<file path="src/rtl/cell_mem_scheduler_pkg.sv">
// -----------------------------------------------------------------------------
// cell_mem_scheduler_pkg
// Shared definitions for the MD cell-memory blocks.
//   - MD_* constants: default particle word layout and cell memory geometry.
//   - CNT_ADDR: cell memory word that holds the particle count of the cell.
//   - sched_state_t: state encoding of the cell memory scheduler FSM.
//   - clamp_count(): limits a stored particle count to the usable range.
// No ports (package).
// -----------------------------------------------------------------------------
package cell_mem_scheduler_pkg;

    // MD defines: one particle word is {posz, posy, posx}, 32 bits each.
    localparam int MD_COORD_WIDTH  = 32;
    localparam int MD_DATA_WIDTH   = 3 * MD_COORD_WIDTH;
    localparam int MD_ADDR_WIDTH   = 8;
    localparam int MD_PARTICLE_NUM = 220;

    // Word 0 of every cell holds the particle count; particles live at 1..N.
    localparam int CNT_ADDR = 0;

    typedef enum logic [2:0] {
        IDLE      = 3'd0,
        CNT_ISSUE = 3'd1,
        CNT_WAIT1 = 3'd2,
        CNT_WAIT2 = 3'd3,
        STREAM    = 3'd4,
        DRAIN1    = 3'd5,
        DRAIN2    = 3'd6,
        WRITE     = 3'd7
    } sched_state_t;

    // Word 0 is the count itself, so a cell of depth D holds at most D-1
    // particles; anything larger is corrupt and gets clamped.
    function automatic int clamp_count(input int raw, input int max_count);
        return (raw > max_count) ? max_count : raw;
    endfunction

endpackage

</file>
<file path="src/rtl/cell_rd_tag_pipe.sv">
// -----------------------------------------------------------------------------
// cell_rd_tag_pipe
// Two-stage tag pipeline that tracks each read issued to the cell memory so
// the tag (valid, index, last) lines up with the 2-cycle-latency read data.
// Ports:
//   clock, reset_n           : clock, asynchronous active-low reset
//   in_valid/in_index/in_last: tag of the read issued this cycle
//   mid_last                 : stage-1 tag is a valid final beat
//   out_valid/out_index/out_last : stage-2 tag, aligned with memory q
// -----------------------------------------------------------------------------
module cell_rd_tag_pipe #(
    parameter int ADDR_WIDTH = 8
) (
    input  logic                  clock,
    input  logic                  reset_n,
    input  logic                  in_valid,
    input  logic [ADDR_WIDTH-1:0] in_index,
    input  logic                  in_last,
    output logic                  mid_last,
    output logic                  out_valid,
    output logic [ADDR_WIDTH-1:0] out_index,
    output logic                  out_last
);

    logic                  s1_valid;
    logic [ADDR_WIDTH-1:0] s1_index;
    logic                  s1_last;

    // Index and last are qualified by valid so idle stages always read as 0.
    always_ff @(posedge clock or negedge reset_n) begin
        if (!reset_n) begin
            s1_valid  <= 1'b0;
            s1_index  <= '0;
            s1_last   <= 1'b0;
            out_valid <= 1'b0;
            out_index <= '0;
            out_last  <= 1'b0;
        end else begin
            s1_valid  <= in_valid;
            s1_index  <= in_valid ? in_index : '0;
            s1_last   <= in_valid & in_last;
            out_valid <= s1_valid;
            out_index <= s1_index;
            out_last  <= s1_last;
        end
    end

    assign mid_last = s1_last;

endmodule

</file>
<file path="src/rtl/cell_mem_scheduler.sv">
// -----------------------------------------------------------------------------
// cell_mem_scheduler
// Arbitrates a single-port cell memory between a write port and a read
// sequencer that streams a whole cell: it reads the particle count at word 0,
// then issues reads of words 1..N and presents each word with its index.
// Ports:
//   clock, reset_n      : clock, asynchronous active-low reset
//   rd_start            : request to stream the cell (one-deep pending queue)
//   rd_valid/rd_data/rd_index/rd_last : streamed particle beats, no backpressure
//   rd_done             : one-cycle pulse at end of stream (with rd_last)
//   rd_busy             : read sequence in progress
//   cnt_err             : sticky, stored count exceeded PARTICLE_NUM-1
//   wr_req/wr_addr/wr_data/wr_ack : write port; wr_req held until wr_ack
//   mem_address/mem_data/mem_rden/mem_wren/mem_q : cell memory, 2-cycle read
// Handshake: wr_req is a level request that the requester holds until it sees
// wr_ack, which pulses for exactly the cycle in which mem_wren is high.
// Read beats are push-only: the consumer must take every rd_valid beat.
// Timing (rd_start sampled at edge T, cycle T+k follows edge T+k-1):
//   count read T+1, first issue T+4, first beat T+6, last beat T+5+N.
// -----------------------------------------------------------------------------
module cell_mem_scheduler
    import cell_mem_scheduler_pkg::*;
#(
    parameter int DATA_WIDTH   = MD_DATA_WIDTH,
    parameter int ADDR_WIDTH   = MD_ADDR_WIDTH,
    parameter int PARTICLE_NUM = MD_PARTICLE_NUM
) (
    input  logic                  clock,
    input  logic                  reset_n,
    input  logic                  rd_start,
    output logic                  rd_valid,
    output logic [DATA_WIDTH-1:0] rd_data,
    output logic [ADDR_WIDTH-1:0] rd_index,
    output logic                  rd_last,
    output logic                  rd_done,
    output logic                  rd_busy,
    output logic                  cnt_err,
    input  logic                  wr_req,
    input  logic [ADDR_WIDTH-1:0] wr_addr,
    input  logic [DATA_WIDTH-1:0] wr_data,
    output logic                  wr_ack,
    output logic [ADDR_WIDTH-1:0] mem_address,
    output logic [DATA_WIDTH-1:0] mem_data,
    output logic                  mem_rden,
    output logic                  mem_wren,
    input  logic [DATA_WIDTH-1:0] mem_q
);

    localparam logic [ADDR_WIDTH-1:0] ADDR_ONE  = ADDR_WIDTH'(1);
    localparam logic [ADDR_WIDTH-1:0] ADDR_CNT  = ADDR_WIDTH'(CNT_ADDR);

    sched_state_t          state;
    logic                  pending;
    logic [ADDR_WIDTH-1:0] cell_count;
    logic [ADDR_WIDTH-1:0] cur_addr;
    logic                  issue_valid;
    logic                  issue_last;
    logic                  tag_mid_last;

    logic [ADDR_WIDTH-1:0] raw_count;
    logic [ADDR_WIDTH-1:0] clamped_count;
    logic                  count_over;

    // The count word arrives on mem_q during CNT_WAIT2.
    assign raw_count     = mem_q[ADDR_WIDTH-1:0];
    assign clamped_count = ADDR_WIDTH'(clamp_count(int'(raw_count), PARTICLE_NUM - 1));
    assign count_over    = (clamped_count != raw_count);

    always_ff @(posedge clock or negedge reset_n) begin
        if (!reset_n) begin
            state       <= IDLE;
            pending     <= 1'b0;
            cell_count  <= '0;
            cur_addr    <= '0;
            cnt_err     <= 1'b0;
            rd_busy     <= 1'b0;
            rd_done     <= 1'b0;
            wr_ack      <= 1'b0;
            mem_address <= '0;
            mem_data    <= '0;
            mem_rden    <= 1'b0;
            mem_wren    <= 1'b0;
            issue_valid <= 1'b0;
            issue_last  <= 1'b0;
        end else begin
            // Memory strobes and pulses default low; mem_data is zero
            // whenever no write is being driven.
            wr_ack      <= 1'b0;
            mem_wren    <= 1'b0;
            mem_rden    <= 1'b0;
            mem_data    <= '0;
            mem_address <= '0;
            issue_valid <= 1'b0;
            issue_last  <= 1'b0;
            // End of a non-empty stream: done lands with rd_last because both
            // come out of the same tag stage.
            rd_done     <= tag_mid_last;

            // A request that cannot start now is remembered once; extra
            // requests while one is already remembered are dropped.
            if (rd_start && (state != IDLE)) begin
                pending <= 1'b1;
            end

            case (state)
                IDLE: begin
                    if (wr_req) begin
                        state       <= WRITE;
                        wr_ack      <= 1'b1;
                        mem_wren    <= 1'b1;
                        mem_address <= wr_addr;
                        mem_data    <= wr_data;
                        if (rd_start) begin
                            pending <= 1'b1;
                        end
                    end else if (rd_start || pending) begin
                        state       <= CNT_ISSUE;
                        pending     <= 1'b0;
                        mem_rden    <= 1'b1;
                        mem_address <= ADDR_CNT;
                        rd_busy     <= 1'b1;
                    end
                end
                CNT_ISSUE: state <= CNT_WAIT1;
                CNT_WAIT1: state <= CNT_WAIT2;
                CNT_WAIT2: begin
                    cell_count <= clamped_count;
                    if (count_over) begin
                        cnt_err <= 1'b1;
                    end
                    if (clamped_count == '0) begin
                        // Empty cell: finish without any beats.
                        state   <= IDLE;
                        rd_busy <= 1'b0;
                        rd_done <= 1'b1;
                    end else begin
                        state       <= STREAM;
                        cur_addr    <= ADDR_ONE;
                        mem_rden    <= 1'b1;
                        mem_address <= ADDR_ONE;
                        issue_valid <= 1'b1;
                        issue_last  <= (clamped_count == ADDR_ONE);
                    end
                end
                STREAM: begin
                    // cur_addr is the address on the memory bus this cycle.
                    if (cur_addr == cell_count) begin
                        state <= DRAIN1;
                    end else begin
                        cur_addr    <= cur_addr + ADDR_ONE;
                        mem_rden    <= 1'b1;
                        mem_address <= cur_addr + ADDR_ONE;
                        issue_valid <= 1'b1;
                        issue_last  <= ((cur_addr + ADDR_ONE) == cell_count);
                    end
                end
                DRAIN1: state <= DRAIN2;
                DRAIN2: begin
                    state   <= IDLE;
                    rd_busy <= 1'b0;
                end
                WRITE: state <= IDLE;
                default: begin
                    state   <= IDLE;
                    rd_busy <= 1'b0;
                end
            endcase
        end
    end

    cell_rd_tag_pipe #(
        .ADDR_WIDTH (ADDR_WIDTH)
    ) u_tag_pipe (
        .clock     (clock),
        .reset_n   (reset_n),
        .in_valid  (issue_valid),
        .in_index  (mem_address),
        .in_last   (issue_last),
        .mid_last  (tag_mid_last),
        .out_valid (rd_valid),
        .out_index (rd_index),
        .out_last  (rd_last)
    );

    // mem_q is the memory's output register; it is passed through only on a
    // valid beat so that rd_data reads 0 otherwise (including under reset).
    assign rd_data = rd_valid ? mem_q : '0;

endmodule

</file>
<file path="config.mk">
export PLATFORM = ihp-sg13g2
export DESIGN_NAME = cell_mem_scheduler
export DESIGN_NICKNAME = d
export VERILOG_FILES = /design/src/rtl/cell_mem_scheduler_pkg.sv /design/src/rtl/cell_rd_tag_pipe.sv /design/src/rtl/cell_mem_scheduler.sv
export SDC_FILE = /design/constraint.sdc
export NUM_CORES = 1
export LEC_CHECK = 0
export BUFFER_PORTS_ARGS = -buffer_cell sg13g2_buf_2
export CELL_PAD_IN_SITES_DETAIL_PLACEMENT = 1
export CELL_PAD_IN_SITES_GLOBAL_PLACEMENT = 1
export CORE_AREA = 22 22 199 202
export CTS_CLUSTER_DIAMETER = 120
export DETAILED_ROUTE_END_ITERATION = 7
export DIE_AREA = 0 0 221 224
export PLACE_DENSITY_LB_ADDON = 0.15
export SLEW_MARGIN = 5
export SYNTH_ARGS = -nofsm -noshare
export SYNTH_HDL_FRONTEND = slang
export SYNTH_SLANG_ARGS = --single-unit
export TNS_END_PERCENT = 50
</file>
<file path="constraint.sdc">
create_clock -name clock -period 2.5 [get_ports clock]
set_input_delay 0.75 -clock clock [delete_from_list [all_inputs] [get_ports clock]]
set_output_delay 0.75 -clock clock [all_outputs]
set_load 0.05 [all_outputs]
</file>
==> flow_summary_export.csv, run 1 <==
group,metric,value,unit
outcome,status,"complete, but fails checks",
outcome,violations,"fanout limit",
placement,dp.final_hpwl,32500,um
worst_setup_path,cp_slowest_stage_delay,240,ps
timing,hold_viol_final,0,
route,metal4WireLength,908,um
global_route,overflow,0,
die,fp.dieArea,49500,sq um
yosys,yosys_warnings,1,
global_route,grt_max_degree,17,
power,power,9.28,mW
yosys,yosys.area.top_type,"dfrbpq_1",
global_route,track_usage,0.0995,
route,wl_metal3,15100,um
cts,cts_made_buffers,49,
route,drc,0,
cells_and_area,fin_util,0.526,
route,vias_per_cell,5.22,
cts,cts_setup_buffers,0,
worst_setup_path,cp_common_cell,"buf_1",
timing,worst_slew_pin_slew,387,ps
yosys,synth_area_per_cell,20.7,sq um
cts,root_buffer,"buf_8",
power,worst_ir_drop_vdd,6.39,mV
die,io_pins,420,
worst_setup_path,start_kind,"flip-flop",
worst_setup_path,worstSetupPathType,"reg -> out",
cells_and_area,multi_input_area,3150,sq um
route,vias,5433,
global_route,antenna_found_initial,0,
worst_setup_path,endpoint_kind,"primary output",
cells_and_area,n_antenna_cell,0,
timing,finalSetupTns,0,ps
worst_setup_path,crit_chain,"buf_1, buf_1, buf_1, buf_1, and2_1, buf_2",
timing,setup_viol,0,
route,drtIter0Drc,185,
worst_setup_path,crit_path_top_delay_cell,"dfrbpq_1",
yosys,syn_inst,533,
power,p_per_area,563,nW/um^2
cts,ctsHoldBuffers,0,
global_route,grt_pass1_vias,5874,
cells_and_area,syn2layout_area_growth,49.6,%
placement,numPortBuffers,419,
yosys,syn_nets,737,
timing,post-route-min-period,2190,ps
yosys,synth_area,11000,sq um
cts,insertion_delay,370,ps
placement,post-place-cells,983,
timing,finalMaxSlewViolations,0,
timing,slew_headroom,0.846,
die,die_w,221,um
yosys,synthTopCellsByCount,"206 x and2_1, 151 x dfrbpq_1, 26 x nand2_1",
die,die_h,224,um
yosys,synth.most_common_cell,"and2_1",
timing,setup_ws,311,ps
yosys,synth_area_leaders,"dfrbpq_1 67%, and2_1 17%, nand2_1 1.7%",
global_route,grt_first_pass_wirelength,52700,um
worst_setup_path,critPathRequiredTime,1750,ps
route,drt-metal2-wl,22300,um
worst_setup_path,worst_ep_arrival_time,1440,ps
yosys,synth.top_cell.area_share,0.671,
timing,drv_fanout,1,
yosys,ys_seq_area_frac,0.671,
route,first_pass_iters,4,
die,rows,47,
route,postRouteAntennaNets,0,
cells_and_area,finish.instance_area,16500,sq um
timing,rsz0062_at_grt,"no",
worst_setup_path,cp.buffers_inverters,5,
yosys,synth_cell_types,29,
die,start_util,0.351,
cells_and_area,fill_cells,2075,
route,drt-wirelength-per-cell,36.8,um
route,wl,38300,um
cells_and_area,regArea,7400,sq um
cts,cts_htree_levels,5,
cts,clkTransAtPathRegs,30,ps
cts,clk_path_buf_depth,3,
die,taps,0,
cells_and_area,fin_nets,1238,
placement,dpl_cell_area,14900,sq um
worst_setup_path,crit_fanout,8,
cells_and_area,drive_above_1_share,0.455,
worst_setup_path,crit_family,"buffers and inverters",
min_path,hold_path_class,"reg -> reg",
timing,period_share,0.876,
placement,post-place-ws,623,ps
yosys,synth-seq-cells,151,
cts,clock-sinks,151,
cells_and_area,layout.cells.non_filler,1041,
cts,cts_resized,0,
power,leakage,964,nW
timing,fmax,457,MHz
timing,fin_skew,13.7,ps
placement,place.gp.congestion,0.722,
cts,cts_tree,"built",
yosys,synth_flop_cell,"dfrbpq_1",
flow_run,cap_violations,0,
timing,whs,185,ps
die,core-area,31400,sq um
route,routed.top_layer,"Metal4",
cells in the final DEF, fill, tap and decap left out:
cell type	count
buf_2	421
nand2_1	26
a221oi_1	2
mux2_1	6
nor3_1	4
nand2_2	1
nand4_1	1
nor4_2	2
o21ai_1	19
a21o_1	3
nand2b_2	1
or2_1	2
a21oi_1	5
xor2_1	5
nor4_1	3
nand3b_1	4
and2_1	206
nand3_1	8
nor2b_1	2
nor2_1	5
xnor2_1	12
a22oi_1	2
inv_1	26
buf_8	33
and4_1	2
buf_1	67
buf_16	16
nand2b_1	6
dfrbpq_1	151
area by class of cell:
| type | instances | area share |
|---|---|---|
| clock buffer | 49 | 0.0912 |
| clock inverter | 9 | 0.00297 |
| inverter | 17 | 0.00561 |
| multi-input combinational | 327 | 0.191 |
| sequential | 151 | 0.448 |
| timing repair buffer | 488 | 0.261 |
power breakdown:
group / total (mW) / internal, mW / switching (mW)
Sequential: 4.04 / 3.88 / 0.166
Combinational: 2.51 / 0.810 / 1.70
Clock: 2.73 / 1.91 / 0.825
Total: 9.28 / 6.59 / 2.69
metal layers:
layer	track usage	vias to the layer above
Metal1	-	2808
Metal2	0.270	2541
Metal3	0.140	84
Metal4	0.00247	0
Metal5	0	-
worst reg2reg max path, delay by kind of cell (launching register included):
family	cells	stage delay (ps)
buf+inv	1	130
flops	1	270
simple gates	2	420
xor+xnor	1	180
compound gates	2	320
final timing paths:
kind / endpoint / slack (ps) / from / cells after the start
min in group asynchronous: mem_data[66]$_DFF_PN0_ / 780 / reset_n / 2
max: rd_data[15] / 310 / u_tag_pipe.out_valid$_DFF_PN0_ / 6
max reg2reg: cur_addr[4]$_DFFE_PN0P_ / 1030 / cur_addr[2]$_DFFE_PN0P_ / 6
max in group asynchronous: mem_data[53]$_DFF_PN0_ / 1290 / reset_n / 4
min: u_tag_pipe.out_index[6]$_DFF_PN0_ / 180 / u_tag_pipe.s1_index[6]$_DFF_PN0_ / 0
min reg2reg: u_tag_pipe.out_index[6]$_DFF_PN0_ / 180 / u_tag_pipe.s1_index[6]$_DFF_PN0_ / 0
registers in the layout, summed over array words and instances (netlist names):
| name | flops |
|---|---|
| u_tag_pipe.s1_index | 8 |
| issue_last | 1 |
| mem_data | 96 |
| cur_addr | 8 |
| u_tag_pipe.out_last | 1 |
| u_tag_pipe.mid_last | 1 |
| cell_count | 8 |
| mem_rden | 1 |
| mem_address | 8 |
| issue_valid | 1 |
| rd_busy | 1 |
| rd_done | 1 |
| state | 3 |
| mem_wren | 1 |
| cnt_err | 1 |
| u_tag_pipe.out_index | 8 |
| pending | 1 |
| u_tag_pipe.s1_valid | 1 |
| u_tag_pipe.out_valid | 1 |
kinds of logic (layout without fill, tap and decap cells):
kind of cell,count (synthesis),in the layout,synth area share
compound gates,31,31,0.0278
simple gates,273,273,0.225
xor+xnor,17,17,0.0224
mux,6,6,0.00987
flops,151,151,0.671
buf+inv,55,563,0.0438
Note: power is estimated with default switching activity, not from simulation.
==> run 2, diff against run 1 <==
CELL_PAD_IN_SITES_DETAIL_PLACEMENT = 2   (was 1)
CELL_PAD_IN_SITES_GLOBAL_PLACEMENT = 2   (was 1)
CORE_AREA = 22 22 219 222   (was 22 22 199 202)
DIE_AREA = 0 0 241 244   (was 0 0 221 224)
==> flow_summary_export.csv, run 2 (synthesized netlist as in run 1, its figures left out) <==
group,metric,value,unit
cts,clock-sinks,151,
cells_and_area,mostFrequentLayoutCells,"421 x buf_2, 206 x and2_1, 151 x dfrbpq_1, 65 x buf_1, 34 x buf_8",
global_route,grt_first_pass_wirelength,53300,um
worst_setup_path,critPathLaunch,"u_tag_pipe.out_valid$_DFF_PN0_",
cells_and_area,final_common_cell,"buf_2",
worst_setup_path,crit_chain,"buf_1, buf_1, buf_1, and2_1, buf_2",
global_route,antenna_found_initial,0,
placement,place.gp.congestion,0.708,
cells_and_area,regArea,7400,sq um
worst_setup_path,worstSetupPathType,"reg -> out",
power,leakage,1490,nW
cells_and_area,layout.cells.non_filler,1041,
cells_and_area,fin_util,0.427,
cts,cts_setup_buffers,0,
placement,numPortBuffers,419,
timing,fmax,466,MHz
die,die_w,241,um
worst_setup_path,endpoint_kind,"primary output",
timing,finalMaxSlewViolations,0,
min_path,hp-start,"u_tag_pipe.s1_index[7]$_DFF_PN0_",
timing,period_share,0.858,
timing,finalSetupTns,0,ps
power,p_per_area,563,nW/um^2
timing,slew_headroom,0.892,
worst_setup_path,timing.rr.start,"cur_addr[2]$_DFFE_PN0P_",
worst_setup_path,start_kind,"flip-flop",
cts,clkTransAtPathRegs,30,ps
cells_and_area,fill_cells,2514,
die,core-area,38700,sq um
timing,setup_ws,356,ps
cts,root_buffer,"buf_8",
worst_setup_path,critPathRequiredTime,1750,ps
timing,setup_viol,0,
cells_and_area,n_antenna_cell,0,
worst_setup_path,worst_ep_arrival_time,1390,ps
global_route,overflow,0,
timing,drv_fanout,1,
timing,fin_skew,24.0,ps
outcome,violations,"fanout limit",
cts,cts_resized,0,
cells_and_area,multi_input_area,3150,sq um
placement,post-place-cells,983,
route,drt-wirelength-per-cell,37.6,um
worst_setup_path,cp_common_cell,"buf_1",
worst_setup_path,cp_slowest_stage_delay,210,ps
cts,ctsHoldBuffers,0,
timing,post-route-min-period,2140,ps
flow_run,cap_violations,0,
die,rows,52,
cts,clk_path_buf_depth,3,
route,postRouteAntennaNets,0,
timing,rsz0062_at_grt,"no",
global_route,grt_pass1_vias,5829,
timing,whs,184,ps
worst_setup_path,crit_fanout,8,
cells_and_area,syn2layout_area_growth,49.8,%
power,worst_ir_drop_vdd,19.1,mV
route,wl,39100,um
placement,post-place-ws,588,ps
cts,cts_htree_levels,5,
cts,cts_tree,"built",
timing,hold_viol_final,0,
route,vias_per_cell,5.03,
die,fp.dieArea,58800,sq um
die,start_util,0.285,
placement,dp.final_hpwl,33100,um
min_path,hold_path_class,"reg -> reg",
route,first_pass_iters,4,
global_route,track_usage,0.0857,
cts,cts_made_buffers,49,
cells_and_area,regMostFlops,"mem_data",
route,drc,0,
outcome,status,"complete, but fails checks",
cells_and_area,largest_reg_flops,96,
global_route,grt_max_degree,17,
worst_setup_path,crit_path_top_delay_cell,"dfrbpq_1",
route,vias,5236,
route,drtIter0Drc,168,
cts,insertion_delay,380,ps
die,taps,0,
die,die_h,244,um
cells_and_area,drive_above_1_share,0.457,
cells_and_area,fin_nets,1238,
timing,worst_slew_pin_slew,271,ps
die,io_pins,420,
==> run 2: cell count changes in the layout (fill, tap and decap cells not counted) <==
cell,delta
buf_1,-2
buf_8,+1
buf_4,+1
==> run 2: worst paths after layout <==
path / to / slack (ps) / cells after the start
worst max register to register: cur_addr[4]$_DFFE_PN0P_ / 1050 / 6
worst min-delay path: u_tag_pipe.out_index[7]$_DFF_PN0_ / 180 / 0
worst min register to register: u_tag_pipe.out_index[7]$_DFF_PN0_ / 180 / 0
min in group asynchronous: mem_data[16]$_DFF_PN0_ / 630 / 1
max in group asynchronous: mem_data[54]$_DFF_PN0_ / 1250 / 4
worst max-delay path: rd_data[72] / 360 / 5
==> run 2: per-stage QoR <==
stage / instance area [sq um] / total power, mW
after global placement: 15000 / 6.58
after global routing: 16500 / 9.70
after floorplan: 11000 / 5.77
after detailed placement: 15000 / 6.61
final: 16500 / 9.31
after CTS: 16500 / 9.40
==> run 2: layer usage <==
metal | track usage | wire (um) | vias up
Metal3 | 0.129 | 16400 | 22
Metal5 | 0 | 0 | -
Metal2 | 0.225 | 22500 | 2405
Metal4 | 0 | 212 | 0
Metal1 | - | - | 2809
==> run 2: critical path: cells and delay by family (launching register included) <==
family	cells	cell delay, ps
buffers and inverters	4	710
DFF	1	210
and+or+nand+nor	1	120
==> run 2: layout make-up <==
class / instances / area share
sequential: 151 / 0.448
timing repair buffer: 488 / 0.262
multi-input combinational: 327 / 0.191
clock buffer: 49 / 0.0910
inverter: 17 / 0.00560
clock inverter: 9 / 0.00297
==> run 2: where the power goes <==
group	switching, mW	total (mW)	internal, mW
clock network	0.854	2.76	1.91
logic	1.70	2.51	0.813
registers	0.153	4.03	3.88
==> run 3, diff against run 2 <==
CORE_AREA = 22 22 226 229   (was 22 22 219 222)
DIE_AREA = 0 0 248 251   (was 0 0 241 244)
clock period = 2.45 ns   (was 2.5 ns; I/O delays follow)
==> flow_summary_export.csv, run 3 (synthesized netlist as in run 1, its figures left out) <==
group,metric,value,unit
outcome,status,"complete, but fails checks",
outcome,violations,"fanout limit",
global_route,antenna_found_initial,0,
placement,dp.final_hpwl,33500,um
route,routed.top_layer,"Metal4",
route,wl,39500,um
cts,insertion_delay,370,ps
placement,numPortBuffers,419,
cts,cts_tree,"built",
cts,cts_htree_levels,5,
cts,cts_resized,0,
worst_setup_path,timing.rr.start,"state[2]$_DFFE_PN0P_",
cts,root_buffer,"buf_8",
timing,worst_slew_pin_slew,372,ps
die,die_h,251,um
die,taps,0,
route,first_pass_iters,4,
min_path,hp-start,"u_tag_pipe.s1_index[7]$_DFF_PN0_",
worst_setup_path,start_kind,"flip-flop",
placement,post-place-ws,455,ps
cells_and_area,mostFrequentLayoutCells,"421 x buf_2, 206 x and2_1, 151 x dfrbpq_1, 64 x buf_1, 34 x buf_8",
timing,rsz0062_at_grt,"no",
cells_and_area,syn2layout_area_growth,49.6,%
timing,slew_headroom,0.852,
timing,hold_viol_final,0,
route,vias,5237,
cts,cts_made_buffers,49,
global_route,overflow,0,
timing,finalSetupTns,0,ps
die,core-area,41500,sq um
timing,finalMaxSlewViolations,0,
route,postRouteAntennaNets,0,
cells_and_area,final_common_cell,"buf_2",
worst_setup_path,critPathLaunch,"u_tag_pipe.out_valid$_DFF_PN0_",
timing,period_share,0.873,
worst_setup_path,endpoint_kind,"primary output",
cells_and_area,fill_cells,2801,
cells_and_area,regMostFlops,"mem_data",
route,drtIter0Drc,158,
die,io_pins,420,
timing,fin_skew,10.4,ps
min_path,min_path_cells,0,
die,rows,54,
power,power,9.51,mW
route,drc,0,
global_route,grt_pass1_vias,5946,
min_path,hold_end,"u_tag_pipe.out_index[7]$_DFF_PN0_",
worst_setup_path,crit_fanout,7,
placement,place.gp.congestion,0.701,
flow_run,cap_violations,0,
cts,clock-sinks,151,
power,worst_ir_drop_vdd,9.49,mV
timing,fmax,467,MHz
cells_and_area,drive_above_1_share,0.457,
worst_setup_path,worstSetupPathType,"reg -> out",
cells_and_area,fin_nets,1236,
cts,clk_path_buf_depth,3,
worst_setup_path,regToRegEndpoint,"mem_data[40]$_DFF_PN0_",
worst_setup_path,critPathRequiredTime,1710,ps
route,metal4WireLength,197,um
global_route,grt_max_degree,17,
cells_and_area,largest_reg_flops,96,
power,leakage,1650,nW
timing,setup_viol,0,
die,fp.dieArea,62200,sq um
timing,post-route-min-period,2140,ps
cells_and_area,n_antenna_cell,0,
timing,setup_ws,310,ps
worst_setup_path,rr_worst_depth,6,
power,p_per_area,576,nW/um^2
route,wl_metal3,17600,um
cts,cts_setup_buffers,0,
timing,drv_fanout,1,
global_route,grt_first_pass_wirelength,54100,um
cts,ctsHoldBuffers,0,
route,drt-metal2-wl,21700,um
route,vias_per_cell,5.04,
worst_setup_path,worst_ep_arrival_time,1400,ps
route,drt-wirelength-per-cell,38.0,um
worst_setup_path,reg2reg_setup_slack,1000,ps
cts,clkTransAtPathRegs,30,ps
min_path,hold_path_class,"reg -> reg",
die,die_w,248,um
global_route,track_usage,0.0822,
die,start_util,0.265,
run 3: cell types whose count changed in the layout (fill, tap and decap cells not counted):
cell	before	now
buf_1	65	64
buf_4	1	0
run 3: routing by layer:
| metal | global-route usage | vias up |
|---|---|---|
| Metal2 | 0.208 | 2416 |
| Metal4 | 0.000644 | 0 |
| Metal3 | 0.129 | 19 |
| Metal1 | - | 2802 |
| Metal5 | 0 | - |
run 3: area by class of cell:
type	count	area, sq um	area share
clock buffer	49	1500	0.0912
inverter	17	92.5	0.00561
timing repair buffer	486	4310	0.261
sequential	151	7400	0.448
multi-input combinational	327	3150	0.191
clock inverter	9	49.0	0.00297
run 3: stage by stage:
stage,cell area [sq um],hold WS (ps),instances,util
after CTS,16500,176,1039,0.397
after detailed placement,14900,186,981,0.360
after global routing,16500,192,1039,0.397
after floorplan,11000,184,533,-
final,16500,189,1039,0.397
after global placement,14900,184,981,0.360
run 3: critical path, stage by stage (launching register included):
cell      delay (ps)
dfrbpq_1         260
buf_1            180
buf_1            170
buf_1            170
and2_1           120
buf_2            150
run 3: worst max-delay path by stage:
stage | end | depth (start not counted)
after floorplan | rd_data[54] | 4
after global placement | mem_data[31]$_DFF_PN0_ | 7
after detailed placement | mem_data[94]$_DFF_PN0_ | 7
after CTS | rd_data[80] | 5
after global routing | rd_data[79] | 5
final | rd_data[79] | 5
run 3: report_power, final:
part | internal, mW | switching [mW] | total [mW]
clock network | 1.95 | 0.879 | 2.83
registers | 3.96 | 0.163 | 4.12
logic | 0.830 | 1.73 | 2.56
